--- src/rtl/spike_rate_decoder.sv ---
// Spike-rate read-out: counts spikes per channel over a fixed window, then
// scans for the most active channel and presents index, count, tie and 7-seg glyph.
module spike_rate_decoder #(
  parameter int N_CH   = 4,
  parameter int CNT_W  = 8,
  parameter int WINDOW = 256,
  parameter int IDX_W  = 4
) (
  input  logic             clk,
  input  logic             rst_n,
  input  logic             ena,
  input  logic [N_CH-1:0]  spike_in,
  input  logic             start,
  output logic             busy,
  output logic             result_valid,
  output logic [IDX_W-1:0] winner_idx,
  output logic [CNT_W-1:0] winner_count,
  output logic             tie,
  output logic [6:0]       segments
);

  typedef enum logic [1:0] {IDLE, COUNT, SCAN, DONE} state_t;

  localparam logic [15:0]      LAST_T  = 16'(WINDOW - 1);
  localparam logic [IDX_W-1:0] LAST_CH = IDX_W'(N_CH - 1);
  localparam logic [CNT_W-1:0] CNT_MAX = {CNT_W{1'b1}};

  state_t           state_r, state_nxt;
  logic [CNT_W-1:0] count_r [N_CH];
  logic [15:0]      timer_r;
  logic [IDX_W-1:0] scan_idx_r, best_idx_r;
  logic [CNT_W-1:0] best_cnt_r;
  logic             best_tie_r;
  logic [CNT_W-1:0] cur_cnt;
  logic [IDX_W-1:0] step_idx;
  logic [CNT_W-1:0] step_cnt;
  logic             step_tie;

  function automatic logic [6:0] seg7(input logic [IDX_W-1:0] idx);
    case (4'(idx))
      4'h0: seg7 = 7'h3F;  4'h1: seg7 = 7'h06;  4'h2: seg7 = 7'h5B;  4'h3: seg7 = 7'h4F;
      4'h4: seg7 = 7'h66;  4'h5: seg7 = 7'h6D;  4'h6: seg7 = 7'h7D;  4'h7: seg7 = 7'h07;
      4'h8: seg7 = 7'h7F;  4'h9: seg7 = 7'h6F;  4'hA: seg7 = 7'h77;  4'hB: seg7 = 7'h7C;
      4'hC: seg7 = 7'h39;  4'hD: seg7 = 7'h5E;  4'hE: seg7 = 7'h79;  4'hF: seg7 = 7'h71;
      default: seg7 = 7'h00;
    endcase
  endfunction

  always_ff @(posedge clk) begin
    if (!rst_n) begin
      state_r <= IDLE;
    end else begin
      state_r <= state_nxt;
    end
  end

  always_comb begin
    state_nxt = state_r;
    if (ena) begin
      case (state_r)
        IDLE:    state_nxt = start ? COUNT : IDLE;
        COUNT:   state_nxt = (timer_r == LAST_T) ? SCAN : COUNT;
        SCAN:    state_nxt = (scan_idx_r == LAST_CH) ? DONE : SCAN;
        DONE:    state_nxt = IDLE;
        default: state_nxt = IDLE;
      endcase
    end else begin
      state_nxt = state_r;
    end
  end

  always_ff @(posedge clk) begin
    if (!rst_n) begin
      timer_r <= 16'd0;
      for (int i = 0; i < N_CH; i++) count_r[i] <= {CNT_W{1'b0}};
    end else if (ena) begin
      case (state_r)
        IDLE: begin
          if (start) begin
            timer_r <= 16'd0;
            for (int i = 0; i < N_CH; i++) count_r[i] <= {CNT_W{1'b0}};
          end else begin
            timer_r <= timer_r;
          end
        end
        COUNT: begin
          timer_r <= timer_r + 16'd1;
          // Saturate rather than wrap so a busy channel can never look quiet.
          for (int i = 0; i < N_CH; i++) begin
            if (spike_in[i] && (count_r[i] != CNT_MAX)) count_r[i] <= count_r[i] + {{(CNT_W-1){1'b0}}, 1'b1};
          end
        end
        default: timer_r <= timer_r;
      endcase
    end else begin
      timer_r <= timer_r;
    end
  end

  // One scan step: channel 0 seeds the best; later channels must be strictly greater.
  always_comb begin
    cur_cnt = {CNT_W{1'b0}};
    for (int i = 0; i < N_CH; i++) begin
      cur_cnt = (scan_idx_r == IDX_W'(i)) ? count_r[i] : cur_cnt;
    end
    step_idx = best_idx_r;
    step_cnt = best_cnt_r;
    step_tie = best_tie_r;
    if (scan_idx_r == {IDX_W{1'b0}}) begin
      step_idx = {IDX_W{1'b0}};
      step_cnt = cur_cnt;
      step_tie = 1'b0;
    end else if (cur_cnt > best_cnt_r) begin
      step_idx = scan_idx_r;
      step_cnt = cur_cnt;
      step_tie = 1'b0;
    end else if (cur_cnt == best_cnt_r) begin
      step_tie = 1'b1;
    end else begin
      step_tie = best_tie_r;
    end
  end

  always_ff @(posedge clk) begin
    if (!rst_n) begin
      scan_idx_r <= {IDX_W{1'b0}};
      best_idx_r <= {IDX_W{1'b0}};
      best_cnt_r <= {CNT_W{1'b0}};
      best_tie_r <= 1'b0;
    end else if (ena) begin
      if (state_r == SCAN) begin
        scan_idx_r <= scan_idx_r + IDX_W'(1);
        best_idx_r <= step_idx;
        best_cnt_r <= step_cnt;
        best_tie_r <= step_tie;
      end else begin
        scan_idx_r <= {IDX_W{1'b0}};
      end
    end else begin
      scan_idx_r <= scan_idx_r;
    end
  end

  // Result outputs load together with the final scan step, i.e. as DONE is entered.
  always_ff @(posedge clk) begin
    if (!rst_n) begin
      busy         <= 1'b0;
      result_valid <= 1'b0;
      winner_idx   <= {IDX_W{1'b0}};
      winner_count <= {CNT_W{1'b0}};
      tie          <= 1'b0;
      segments     <= 7'h00;
    end else if (ena) begin
      busy         <= (state_nxt != IDLE);
      result_valid <= (state_nxt == DONE);
      if ((state_r == SCAN) && (scan_idx_r == LAST_CH)) begin
        winner_idx   <= step_idx;
        winner_count <= step_cnt;
        tie          <= step_tie;
        segments     <= seg7(step_idx);
      end else begin
        winner_idx   <= winner_idx;
      end
    end else begin
      busy <= busy;
    end
  end

endmodule

--- config.mk ---
export PLATFORM = ihp-sg13g2
export DESIGN_NAME = spike_rate_decoder
export DESIGN_NICKNAME = d
export VERILOG_FILES = /design/src/rtl/spike_rate_decoder.sv
export SDC_FILE = /design/constraint.sdc
export NUM_CORES = 1
export LEC_CHECK = 0
export BUFFER_PORTS_ARGS = -buffer_cell sg13g2_buf_2
export CAP_MARGIN = 40
export CELL_PAD_IN_SITES_DETAIL_PLACEMENT = 1
export CELL_PAD_IN_SITES_GLOBAL_PLACEMENT = 1
export CORE_MARGIN = 20
export CORE_UTILIZATION = 44
export CTS_CLUSTER_DIAMETER = 60
export DETAILED_ROUTE_END_ITERATION = 16
export HOLD_SLACK_MARGIN = 0.05
export MAX_ROUTING_LAYER = Metal4
export PLACE_DENSITY = 0.79
export SLEW_MARGIN = 20
export SYNTH_ARGS = -nofsm -noshare
export SYNTH_HDL_FRONTEND = slang
export SYNTH_SLANG_ARGS = --single-unit
--- constraint.sdc ---
create_clock -name clk -period 1.65 [get_ports clk]
set_input_delay 0.33 -clock clk [delete_from_list [all_inputs] [get_ports clk]]
set_output_delay 0.33 -clock clk [all_outputs]
set_load 0.03 [all_outputs]
==> summary.txt, run 1 <==
Dpl cells - 877
Netlist Area Pre-Place - 0.0101 mm²
Count leader, synth - dfrbpq_1
CP max FO - 5
Layout cell share with drive strength beyond 1 - 0.129
Worst Setup Start Kind - register
Synth Instances - 678
CTS Buf Count - 17
CTS Sinks - 89
Via Count - 5600
Largest family of logic cells by synthesized area - simple AND/OR/NAND/NOR gates
Maximum VDD drop - 19.5 mV
CTS Buffer Depth - 2
First-pass GRT wire length - 37300 µm
Fin cells - 930
ANT nets after route - 0
Final nets - 933
CP endpoint kind - register
DR iter-0 viols - 316
Unrepaired setup endpoints after global routing - yes
Maximum Capacitance Violations - 0
Vias in the first global route - 5681
CTS clk-pin slew, worst paths - 30 ps
Crit Path Class - reg -> reg
Routability cong. - 0.585
Final min period - 1950 ps
Synth area leader - dfrbpq_1
N_taps - 0
Cts hold-fix bufs - 0
Initial core utilization - 0.453
Die width - 191 µm
Simple-Gate Fraction of Synth Area - 0.250
Layout Skew - 7.68 ps
Main synth FF type - dfrbpq_1
Initial antenna violation count - 0
Post-synthesis compound-gate area fraction - 0.179
Max Fclk - 513 MHz
Post-synthesis xor/xnor area fraction - 0.0317
Post-Syn Area per Cell - 14.9 µm²
Crit path DAT - 2120 ps
Leak pwr - 553 nW
Worst endpoint required time - 1820 ps
Placed cell area - 0.0115 mm²
CP max stage delay - 260 ps
DP HPWL - 18100 µm
Pins Over Slew Limit - 0
Root Buffer - buf_8
Synth top area share - 0.433
Period utilization - 1.18
Total GRT Usage - 0.121
Core area - 0.0222 mm²
Pwr dens - 413 mW/mm²
Diodes inserted - 0
Slew margin rel. - 0.894
TritonRoute pass-1 iters - 4
Hold WS - 276 ps
Setup ws final - -299 ps
Status - finished with violations
Worst-skew pair later-pin latency - 300 ps
I/O Pins - 30
Worst slew pin tran - 267 ps
Post-Route WL - 23900 µm
Mux contribution to synthesized area - 0.0342
WL per Instance - 25.7 µm
Area grow syn2layout - 26.0%
Vias per inst - 6.02
Fin. Hold Viols - 0
Util after Layout - 0.571
#FFs+latches synth - 89
CP max stage cell - a221oi_1
Post-synthesis sequential area ratio - 0.433
Synth top cells by count - 89 x dfrbpq_1, 81 x o21ai_1, 74 x nor2_1
Die height - 191 µm
CTS tree - done
Crit-path cells - buf_8 > mux2_1 > and2_1 > o21ai_1 > a221oi_1 > a221oi_1 > buf_1 > nor4_2 > buf_2 > nor3_2 > buf_2 > nand3_1 > a21oi_1
Dominant cells by area after synthesis - dfrbpq_1 43%, o21ai_1 7.3%, a21oi_1 5.9%
Setup violators final - 31
Hold Path Class - in -> reg
Placement Rows - 39
# H-tree levels - 4
Port bufs - 29
YS warnings - 1
Largest net degree at the start of global routing - 17
Max-fanout violation count - 1
Failing checks - max-fanout violations, negative setup slack
Die area - 0.0366 mm²
Cell variety after synth - 39
GR Overflow Total - 0
Fill cells - 1601
Post-route DRC - 0
Design area - 0.0127 mm²
layout by cell type, fill, tap and decap left out, types with 8 or more instances in the layout:
| cell type | count |
|---|---|
| a22oi_1 | 14 |
| xor2_1 | 15 |
| buf_8 | 9 |
| a221oi_1 | 11 |
| dfrbpq_1 | 87 |
| nor2_1 | 67 |
| nor3_2 | 10 |
| and2_1 | 26 |
| mux2_1 | 19 |
| a21o_1 | 9 |
| a21oi_1 | 63 |
| inv_1 | 26 |
| buf_2 | 54 |
| nand2_1 | 70 |
| nand4_1 | 13 |
| tiehi | 89 |
| nor2_2 | 8 |
| buf_1 | 130 |
| nand3_1 | 33 |
| buf_16 | 16 |
| o21ai_1 | 81 |
final timing paths:
check             slack, ps  cells past startpoint                    startpoint                           end
setup / recovery       -300                     13    scan_idx_r[1]$_SDFFE_PN0P_    winner_idx[3]$_SDFFE_PN0P_
hold / removal          280                      3                           ena             busy$_SDFFE_PN0P_
setup reg to reg       -300                     13    scan_idx_r[1]$_SDFFE_PN0P_    winner_idx[3]$_SDFFE_PN0P_
hold reg to reg         290                      2  winner_count[5]$_SDFFE_PN0P_  winner_count[5]$_SDFFE_PN0P_
kinds of logic (layout without fill, tap and decap cells):
group	count (synthesis)	count (layout)
simple gates	285	285
compound gates	184	184
flops	89	89
buf+inv	78	242
xor+xnor	22	22
mux	19	19
other cells	1	89
where the power goes:
part	internal, W	total, W	switching, W
sequential	0.00293	0.00293	0.00000476
combinational	0.0000451	0.000150	0.000104
clock	0.00146	0.00216	0.000700
routing by layer:
metal	up-vias	GRT usage	wire length, µm
Metal2	2589	0.243	13600
Metal1	2851	-	-
Metal4	0	0.000986	1040
Metal5	-	-	0
Metal3	160	0.121	9230
registers in the layout (all words and copies together), names as in the netlist:
register	count
best_idx_r	4
winner_count	8
best_tie_r	1
scan_idx_r	4
winner_idx	4
best_cnt_r	8
state_r	2
count_r	32
busy	1
segments	7
result_valid	1
tie	1
timer_r	16
worst max-delay path: cells and delay by family, from the launching register on:
kind | cells | cell delay [ps]
compound gates | 4 | 570
mux | 1 | 170
buf+inv | 4 | 490
simple gates | 4 | 380
flops | 1 | 220
through the flow:
stage	setup TNS (ps)	setup WS [ps]	power, W
2_1_floorplan	-817	-90.8	0.00306
3_3_place_gp	-3270	-161	0.00309
3_5_place_dp	-6330	-274	0.00310
4_1_cts	-4940	-197	0.00528
5_1_grt	-11160	-422	0.00539
6_report	-7440	-299	0.00525
timing repair:
action,in CTS,in global routing
hold endpoints to repair,0,0
setup endpoints to repair,38,47
setup buffers,12,18
pin swaps,23,16
resized for setup,14,13
final cells by class:
class	instances	area, µm²	area share
inverter	21	122	0.00957
clock buffer	17	749	0.0590
timing repair buffer	197	1690	0.133
clock inverter	7	38.1	0.00300
tie	89	646	0.0509
sequential	89	4360	0.344
multi-input combinational	510	5080	0.400
Power figures use the tool's default switching activity.
==> run 2: changes to the inputs <==
GPL_TIMING_DRIVEN = 0   (was unset)
==> run 2 against run 1 <==
Effect of this change:
- the flow still finishes with violations (max-fanout violations, negative setup slack)
- non-clock buffer count down 22
- cell area up 2.8%
- die area unchanged
- power up 0.71%
- global-route usage up 0.70 points
- first-iteration DRC count down 8.9%
- sequential cell count unchanged
- sequential share of layout area down 0.91 points
- register-to-register slack worse by 290 ps
- worst setup slack worse by 290 ps
==> summary.txt, run 2 (synthesized netlist as in run 1, its figures left out) <==
Port bufs - 27 (-6.9%)
Max Used Layer - Metal4
Die width - 191 µm (unchanged)
Area grow syn2layout - 29.5%
Setup TNS - -14230 ps (-6790 ps)
DP HPWL - 17700 µm (-2.2%)
Layout cell share with drive strength beyond 1 - 0.181 (+0.0516)
Max reg flops - 32 (unchanged)
Unrepaired setup endpoints after global routing - yes
WL per Instance - 28.0 µm (+9.1%)
Fin cells - 908 (-2.4%)
Most common cell after layout, fill and taps aside - tiehi
Fraction of power consumed by combinational cells - 0.033 (+0.004)
Placement Rows - 39 (unchanged)
Vias in the first global route - 5695 (+0.25%)
WL Metal2 - 13700 µm (+0.56%)
Post-Route WL - 25500 µm (+6.6%)
I/O Pins - 30 (unchanged)
CTS clk-pin slew, worst paths - 30 ps (about the same)
CP max FO - 8 (+3)
DR iter-0 viols - 288 (-8.9%)
Hold EP - winner_count[7]$_SDFFE_PN0P_
N_taps - 0 (unchanged)
Worst-skew pair later-pin latency - 310 ps (about the same)
GR Overflow Total - 0 (unchanged)
Pins Over Slew Limit - 0 (unchanged)
Layout Skew - 13.9 ps (+6.20 ps)
First-pass GRT wire length - 38700 µm (+3.6%)
Fin. Hold Viols - 0 (unchanged)
WL Metal3 - 10000 µm (+8.6%)
Routability cong. - 0.595 (+1.6%)
HP Start - winner_count[7]$_SDFFE_PN0P_
Critical R2R Capture - best_cnt_r[0]$_SDFFE_PN0P_
Core area - 0.0222 mm² (unchanged)
Initial antenna violation count - 0 (unchanged)
Maximum Capacitance Violations - 0 (unchanged)
Status - finished with violations
Total GRT Usage - 0.128 (+0.00698)
Leak pwr - 554 nW (+0.15%)
Failing checks - max-fanout violations, negative setup slack
CTS tree - done
Internal power - 0.00446 W (+0.40%)
Period utilization - 1.36 (+0.177)
Metal4 wire length - 1740 µm (+67%)
FF-to-FF setup slack - -590 ps (-290 ps)
Setup ws final - -592 ps (-293 ps)
Pwr dens - 405 mW/mm² (-2.0%)
Post-route DRC - 0 (unchanged)
Util after Layout - 0.587 (+0.0158)
Biggest register - count_r
# H-tree levels - 4 (unchanged)
Reg2reg path depth - 16 (+3)
Design area - 0.0130 mm² (+2.8%)
Seq pwr share - 0.555 (-0.004)
Diodes inserted - 0 (unchanged)
ANT nets after route - 0 (unchanged)
Crit path DAT - 2400 ps (+280 ps)
Hold WS - 298 ps (+21.5 ps)
CTS Buf Count - 17 (unchanged)
Final nets - 911 (-2.4%)
Largest net degree at the start of global routing - 17 (unchanged)
CP endpoint kind - register
Worst slew pin tran - 362 ps (+95.0 ps)
Final min period - 2240 ps (+293 ps)
Via Count - 5604 (+0.071%)
Maximum VDD drop - 17.5 mV (-9.9%)
Crit Path Class - reg -> reg
Cts hold-fix bufs - 0 (unchanged)
Initial core utilization - 0.453 (unchanged)
Worst Setup Start Kind - register
R2r startpoint - scan_idx_r[1]$_SDFFE_PN0P_
Slew margin rel. - 0.856 (-0.0379)
Dpl cells - 823 (-6.2%)
Max Fclk - 446 MHz (-13%)
Worst endpoint required time - 1800 ps (-20 ps)
CTS Sinks - 89 (unchanged)
Switching Fraction - 0.157 (+0.00266)
Setup violators final - 31 (unchanged)
Root Buffer - buf_8
Die area - 0.0366 mm² (unchanged)
Max-fanout violation count - 1 (unchanged)
Placed cell area - 0.0113 mm² (-2.3%)
Hold Path Class - reg -> reg
Clk pwr share - 0.412 (about the same)
Worst hold stages - 2 (-1)
Vias per inst - 6.17 (+2.5%)
CTS Buffer Depth - 2 (unchanged)
Commonest cells after routing, fill and taps aside - 89 x tiehi, 86 x dfrbpq_1, 83 x buf_1, 81 x o21ai_1, 68 x nor2_1
NetSw - 0.000829 W (+2.4%)
Die height - 191 µm (unchanged)
TritonRoute pass-1 iters - 5 (+1)
Biggest regs - count_r (32), timer_r (16)
-- run 2: how the worst max path moves through the flow --
stage	cells past startpoint	start	slack, ps	endpoint
global placement	13	scan_idx_r[2]$_SDFFE_PN0P_	-420	segments[6]$_SDFFE_PN0P_
detailed placement	16	scan_idx_r[1]$_SDFFE_PN0P_	-880	segments[6]$_SDFFE_PN0P_
finish	16	scan_idx_r[1]$_SDFFE_PN0P_	-590	best_cnt_r[0]$_SDFFE_PN0P_
CTS	17	scan_idx_r[1]$_SDFFE_PN0P_	-400	best_cnt_r[3]$_SDFFE_PN0P_
floorplan	13	scan_idx_r[2]$_SDFFE_PN0P_	-90	best_cnt_r[3]$_SDFFE_PN0P_
global route	16	scan_idx_r[1]$_SDFFE_PN0P_	-660	best_cnt_r[0]$_SDFFE_PN0P_
-- run 2: per-layer routing --
metal,track usage,vias up
Metal2,0.247,2572
Metal3,0.132,227
Metal4,0.00419,0
Metal5,-,-
Metal1,-,2805
-- run 2: area by class of cell --
type	instances	area, µm²
fillers	1518	9170
multi-input cells	510	5160
flip-flops and latches	89	4370
repair buffers	125	1370
clock buffers	17	749
tie cells	89	646
plain buffers	50	595
inverters	21	123
clock inverters	7	38.1
-- run 2: power by group through the flow --
stage | Sequential [W] | Combinational, W | Clock (W)
floorplan | 0.00296 | 0.0000979 | 0
global placement | 0.00296 | 0.000132 | 0
detailed placement | 0.00296 | 0.000141 | 0
CTS | 0.00293 | 0.000158 | 0.00222
global route | 0.00293 | 0.000192 | 0.00231
finish | 0.00294 | 0.000173 | 0.00218
-- run 2: critical path, cell delays in order (launching register included) --
cell and delay (ps):
dfrbpq_1 180, buf_8 90, buf_16 70, buf_16 70, buf_8 60, mux2_1 160
a22oi_1 190, xor2_1 180, a221oi_1 110, buf_4 110, or4_1 210, buf_8 100
buf_1 90, buf_8 80, a22oi_1 110, o21ai_1 120, a221oi_1 170
-- run 2: repair_timing --
action | 4_1_cts | 5_1_grt
endpoints found under the setup margin | 61 | 65
resized for setup | 58 | 38
setup buffers | 38 | 31
pin swaps | 44 | 49
-- run 2: stage by stage --
step	setup slack (ps)	total power, W
after CTS	-400	0.00531
after global placement	-422	0.00309
after floorplan	-90.8	0.00306
after global routing	-656	0.00543
final	-592	0.00529
after detailed placement	-875	0.00310
==> run 3: changes to the inputs <==
ABC_AREA = 1   (was unset)
CORE_UTILIZATION = 43   (was 44)
clock period = 1.9 ns   (was 1.65 ns; I/O delays follow)
==> run 3 against run 2 <==
Effect of this change:
- the run still ends with max-fanout violations, negative setup slack unresolved
- non-clock buffer count rose by 9
- global-route usage is 0.38 points higher
- sequential cell count stayed put
- combinational power grew to 3.3 times the previous value
- cell area is 3.5% lower
- fmax decreased by 8.7%
- final cell count up 4.7%
- register-to-register slack gained 40 ps
- first-iteration DRC count increased by 38%
- hold slack better by 6.6 ps
- largest cell class unchanged
- highest routed layer unchanged
==> summary.txt, run 3 <==
Period utilization - 1.29 (-0.0667)
Leak pwr - 442 nW (-20%)
Root Buffer - buf_8
Metal4 Usage GRT - 0.00749 (+0.00330)
Max Fclk - 407 MHz (-8.7%)
Hold WS - 304 ps (+6.58 ps)
Core area - 0.0203 mm² (-8.5%)
Count leader, synth - nand2_1
Pre-CTS setup slack - -673 ps (+202 ps)
Internal power - 0.00416 W (-6.6%)
Crit Path Class - reg -> reg
Max-fanout violation count - 1 (unchanged)
Routability cong. - 0.583 (-2.0%)
Seq pwr share - 0.514 (-0.041)
GR Overflow Total - 0 (unchanged)
Post-route DRC - 0 (unchanged)
Area grow syn2layout - 38.1%
Fraction of power consumed by combinational cells - 0.112 (+0.079)
Setup ws final - -555 ps (+37.0 ps)
Post-Route WL - 28500 µm (+12%)
Die height - 186 µm (-3.0%)
CP endpoint kind - register
Dpl cells - 804 (-2.3%)
ANT nets after route - 0 (unchanged)
CTS Buf Count - 17 (unchanged)
Post-synthesis sequential area ratio - 0.478 (+0.0455)
N_taps - 0 (unchanged)
TritonRoute pass-1 iters - 4 (-1)
GRT busiest layer - Metal2
# H-tree levels - 4 (unchanged)
Status - finished with violations
Biggest register - count_r
WL per Instance - 30.0 µm (+6.9%)
Total GRT Usage - 0.132 (+0.00379)
CTS tree - done
Die width - 186 µm (-3.0%)
Hold Path Class - reg -> reg
CTS clk-pin slew, worst paths - 30 ps (about the same)
Clk pwr share - 0.374 (-0.038)
Post-Syn Area per Cell - 13.6 µm² (-8.4%)
Final min period - 2450 ps (+213 ps)
Die area - 0.0345 mm² (-5.9%)
Slew margin rel. - 0.886 (+0.0305)
Via Count - 5758 (+2.7%)
Largest net degree at the start of global routing - 17 (unchanged)
CTS Sinks - 89 (unchanged)
Metal3 Usage GRT - 0.135 (+0.00225)
Maximum Capacitance Violations - 0 (unchanged)
DP HPWL - 15700 µm (-11%)
Biggest regs - count_r (32), timer_r (16)
Placement Rows - 37 (-5.1%)
Diodes inserted - 0 (unchanged)
Vias in the first global route - 5533 (-2.8%)
Worst Setup Start Kind - register
Unrepaired setup endpoints after global routing - yes
Worst endpoint required time - 2070 ps (+270 ps)
Worst slew pin tran - 285 ps (-76.5 ps)
Synth top area share - 0.478 (+0.0455)
CP max FO - 6 (-2)
Most common cell after layout, fill and taps aside - buf_1
Layout Skew - 16.1 ps (+2.20 ps)
Max reg flops - 32 (unchanged)
Failing checks - max-fanout violations, negative setup slack
Switching Fraction - 0.183 (+0.0263)
Fin. Hold Viols - 0 (unchanged)
Layout cell share with drive strength beyond 1 - 0.226 (+0.0455)
FF-to-FF setup slack - -550 ps (+40 ps)
Util after Layout - 0.619 (+0.0316)
Maximum VDD drop - 5.21 mV (-70%)
Cell variety after synth - 31 (-21%)
Netlist Area Pre-Place - 0.00912 mm² (-9.5%)
Fin cells - 951 (+4.7%)
YS warnings - 1 (unchanged)
Crit path DAT - 2620 ps (+220 ps)
#FFs+latches synth - 89 (unchanged)
DR iter-0 viols - 397 (+38%)
Synth Instances - 670 (-1.2%)
Synth area leader - dfrbpq_1
CTS Buffer Depth - 2 (unchanged)
I/O Pins - 30 (unchanged)
Initial antenna violation count - 0 (unchanged)
Setup violators final - 33 (+6.5%)
Port bufs - 29 (+7.4%)
Metal2 Use GR - 0.254 (+0.00633)
Pins Over Slew Limit - 0 (unchanged)
Initial core utilization - 0.448 (-0.00523)
Vias per inst - 6.05 (-1.9%)
First-pass GRT wire length - 37400 µm (-3.3%)
Dominant cells by area after synthesis - dfrbpq_1 48%, nand2_1 8.7%, nor2_1 6.8%
Setup TNS - -13530 ps (+698 ps)
Main synth FF type - dfrbpq_1
Pwr dens - 405 mW/mm² (about the same)
NetSw - 0.000933 W (+13%)
Commonest cells after routing, fill and taps aside - 120 x buf_1, 96 x inv_1, 89 x tiehi, 84 x nand2_1, 84 x dfrbpq_1
Final nets - 954 (+4.7%)
Synth top cells by count - 109 x nand2_1, 97 x inv_1, 89 x dfrbpq_1
Worst-skew pair later-pin latency - 310 ps (about the same)
## run 3: cell types whose count changed after synthesis, sizes merged, moves of 8 or more
cell,before,now
inv,21,102
nand2,72,121
buf,57,15
o21ai,81,57
and2,27,4
nor2,75,98
mux2,19,0
xor2,15,0
nand3,33,47
nand4,13,3
a21o,9,1
a21oi,69,61
nand2b,7,15
## run 3: final timing paths
path	depth (start not counted)	from	end
worst min-delay path	2	winner_count[3]$_SDFFE_PN0P_	winner_count[3]$_SDFFE_PN0P_
worst max register to register	22	scan_idx_r[2]$_SDFFE_PN0P_	segments[5]$_SDFFE_PN0P_
worst max-delay path	22	scan_idx_r[2]$_SDFFE_PN0P_	segments[5]$_SDFFE_PN0P_
worst min register to register	2	winner_count[3]$_SDFFE_PN0P_	winner_count[3]$_SDFFE_PN0P_
## run 3: per-layer routing
layer   routed length, µm  vias to the layer above
Metal5                  0                        -
Metal4               2690                        0
Metal3              10500                      292
Metal2              15300                     2746
Metal1                  -                     2720
## run 3: worst max-delay path, cell delays in order, from the launching register on
cell	delay, ps
dfrbpq_2	200
buf_1	80
inv_1	90
nand2_2	90
nor2_2	170
nand2_1	120
o21ai_1	70
buf_2	120
buf_1	90
nor3_2	50
nor3_2	100
nand4_1	160
nor2b_2	90
nor2_2	60
buf_1	100
nand3_1	70
nand2_2	60
nor2b_2	110
buf_1	110
nor2_2	70
buf_1	80
o21ai_1	130
a21oi_1	100
## run 3: layout make-up
cell class | instances | area [µm²]
clock buffer | 17 | 749
clock inverter | 7 | 38.1
sequential | 89 | 4370
inverter | 102 | 601
fill | 1444 | 7750
tie | 89 | 646
buffer | 15 | 160
timing repair buffer | 169 | 1630
multi-input combinational | 463 | 4390
## run 3: timing repair
action / CTS / global route
pin swaps: 32 / 47
hold buffers: 0 / 0
gates resized for setup: 68 / 83
setup endpoints to repair: 62 / 56
setup buffers: 73 / 89
## run 3: cells by family (layout without fill, tap and decap cells)
kind of cell,after synthesis,count (layout),share of synthesized area
AND/OR/NAND/NOR,325,325,0.297
buffers and inverters,117,310,0.0786
other,1,89,0.000796
XOR/XNOR,2,2,0.00318
AO/OA/AOI/OAI,136,136,0.142
flip-flops,89,89,0.478
## run 3: stage by stage
| step | instance area [µm²] | total power, W |
|---|---|---|
| floorplan | 9760 | 0.00280 |
| global placement | 10000 | 0.00285 |
| detailed placement | 10100 | 0.00287 |
| CTS | 11900 | 0.00498 |
| global route | 12600 | 0.00524 |
| finish | 12600 | 0.00510 |
## run 3: power by group through the flow
stage,registers (W),logic [W],clock network [W]
floorplan,0.00264,0.000164,0
global placement,0.00264,0.000208,0
detailed placement,0.00265,0.000223,0
CTS,0.00262,0.000447,0.00191
global route,0.00262,0.000606,0.00201
finish,0.00262,0.000569,0.00191
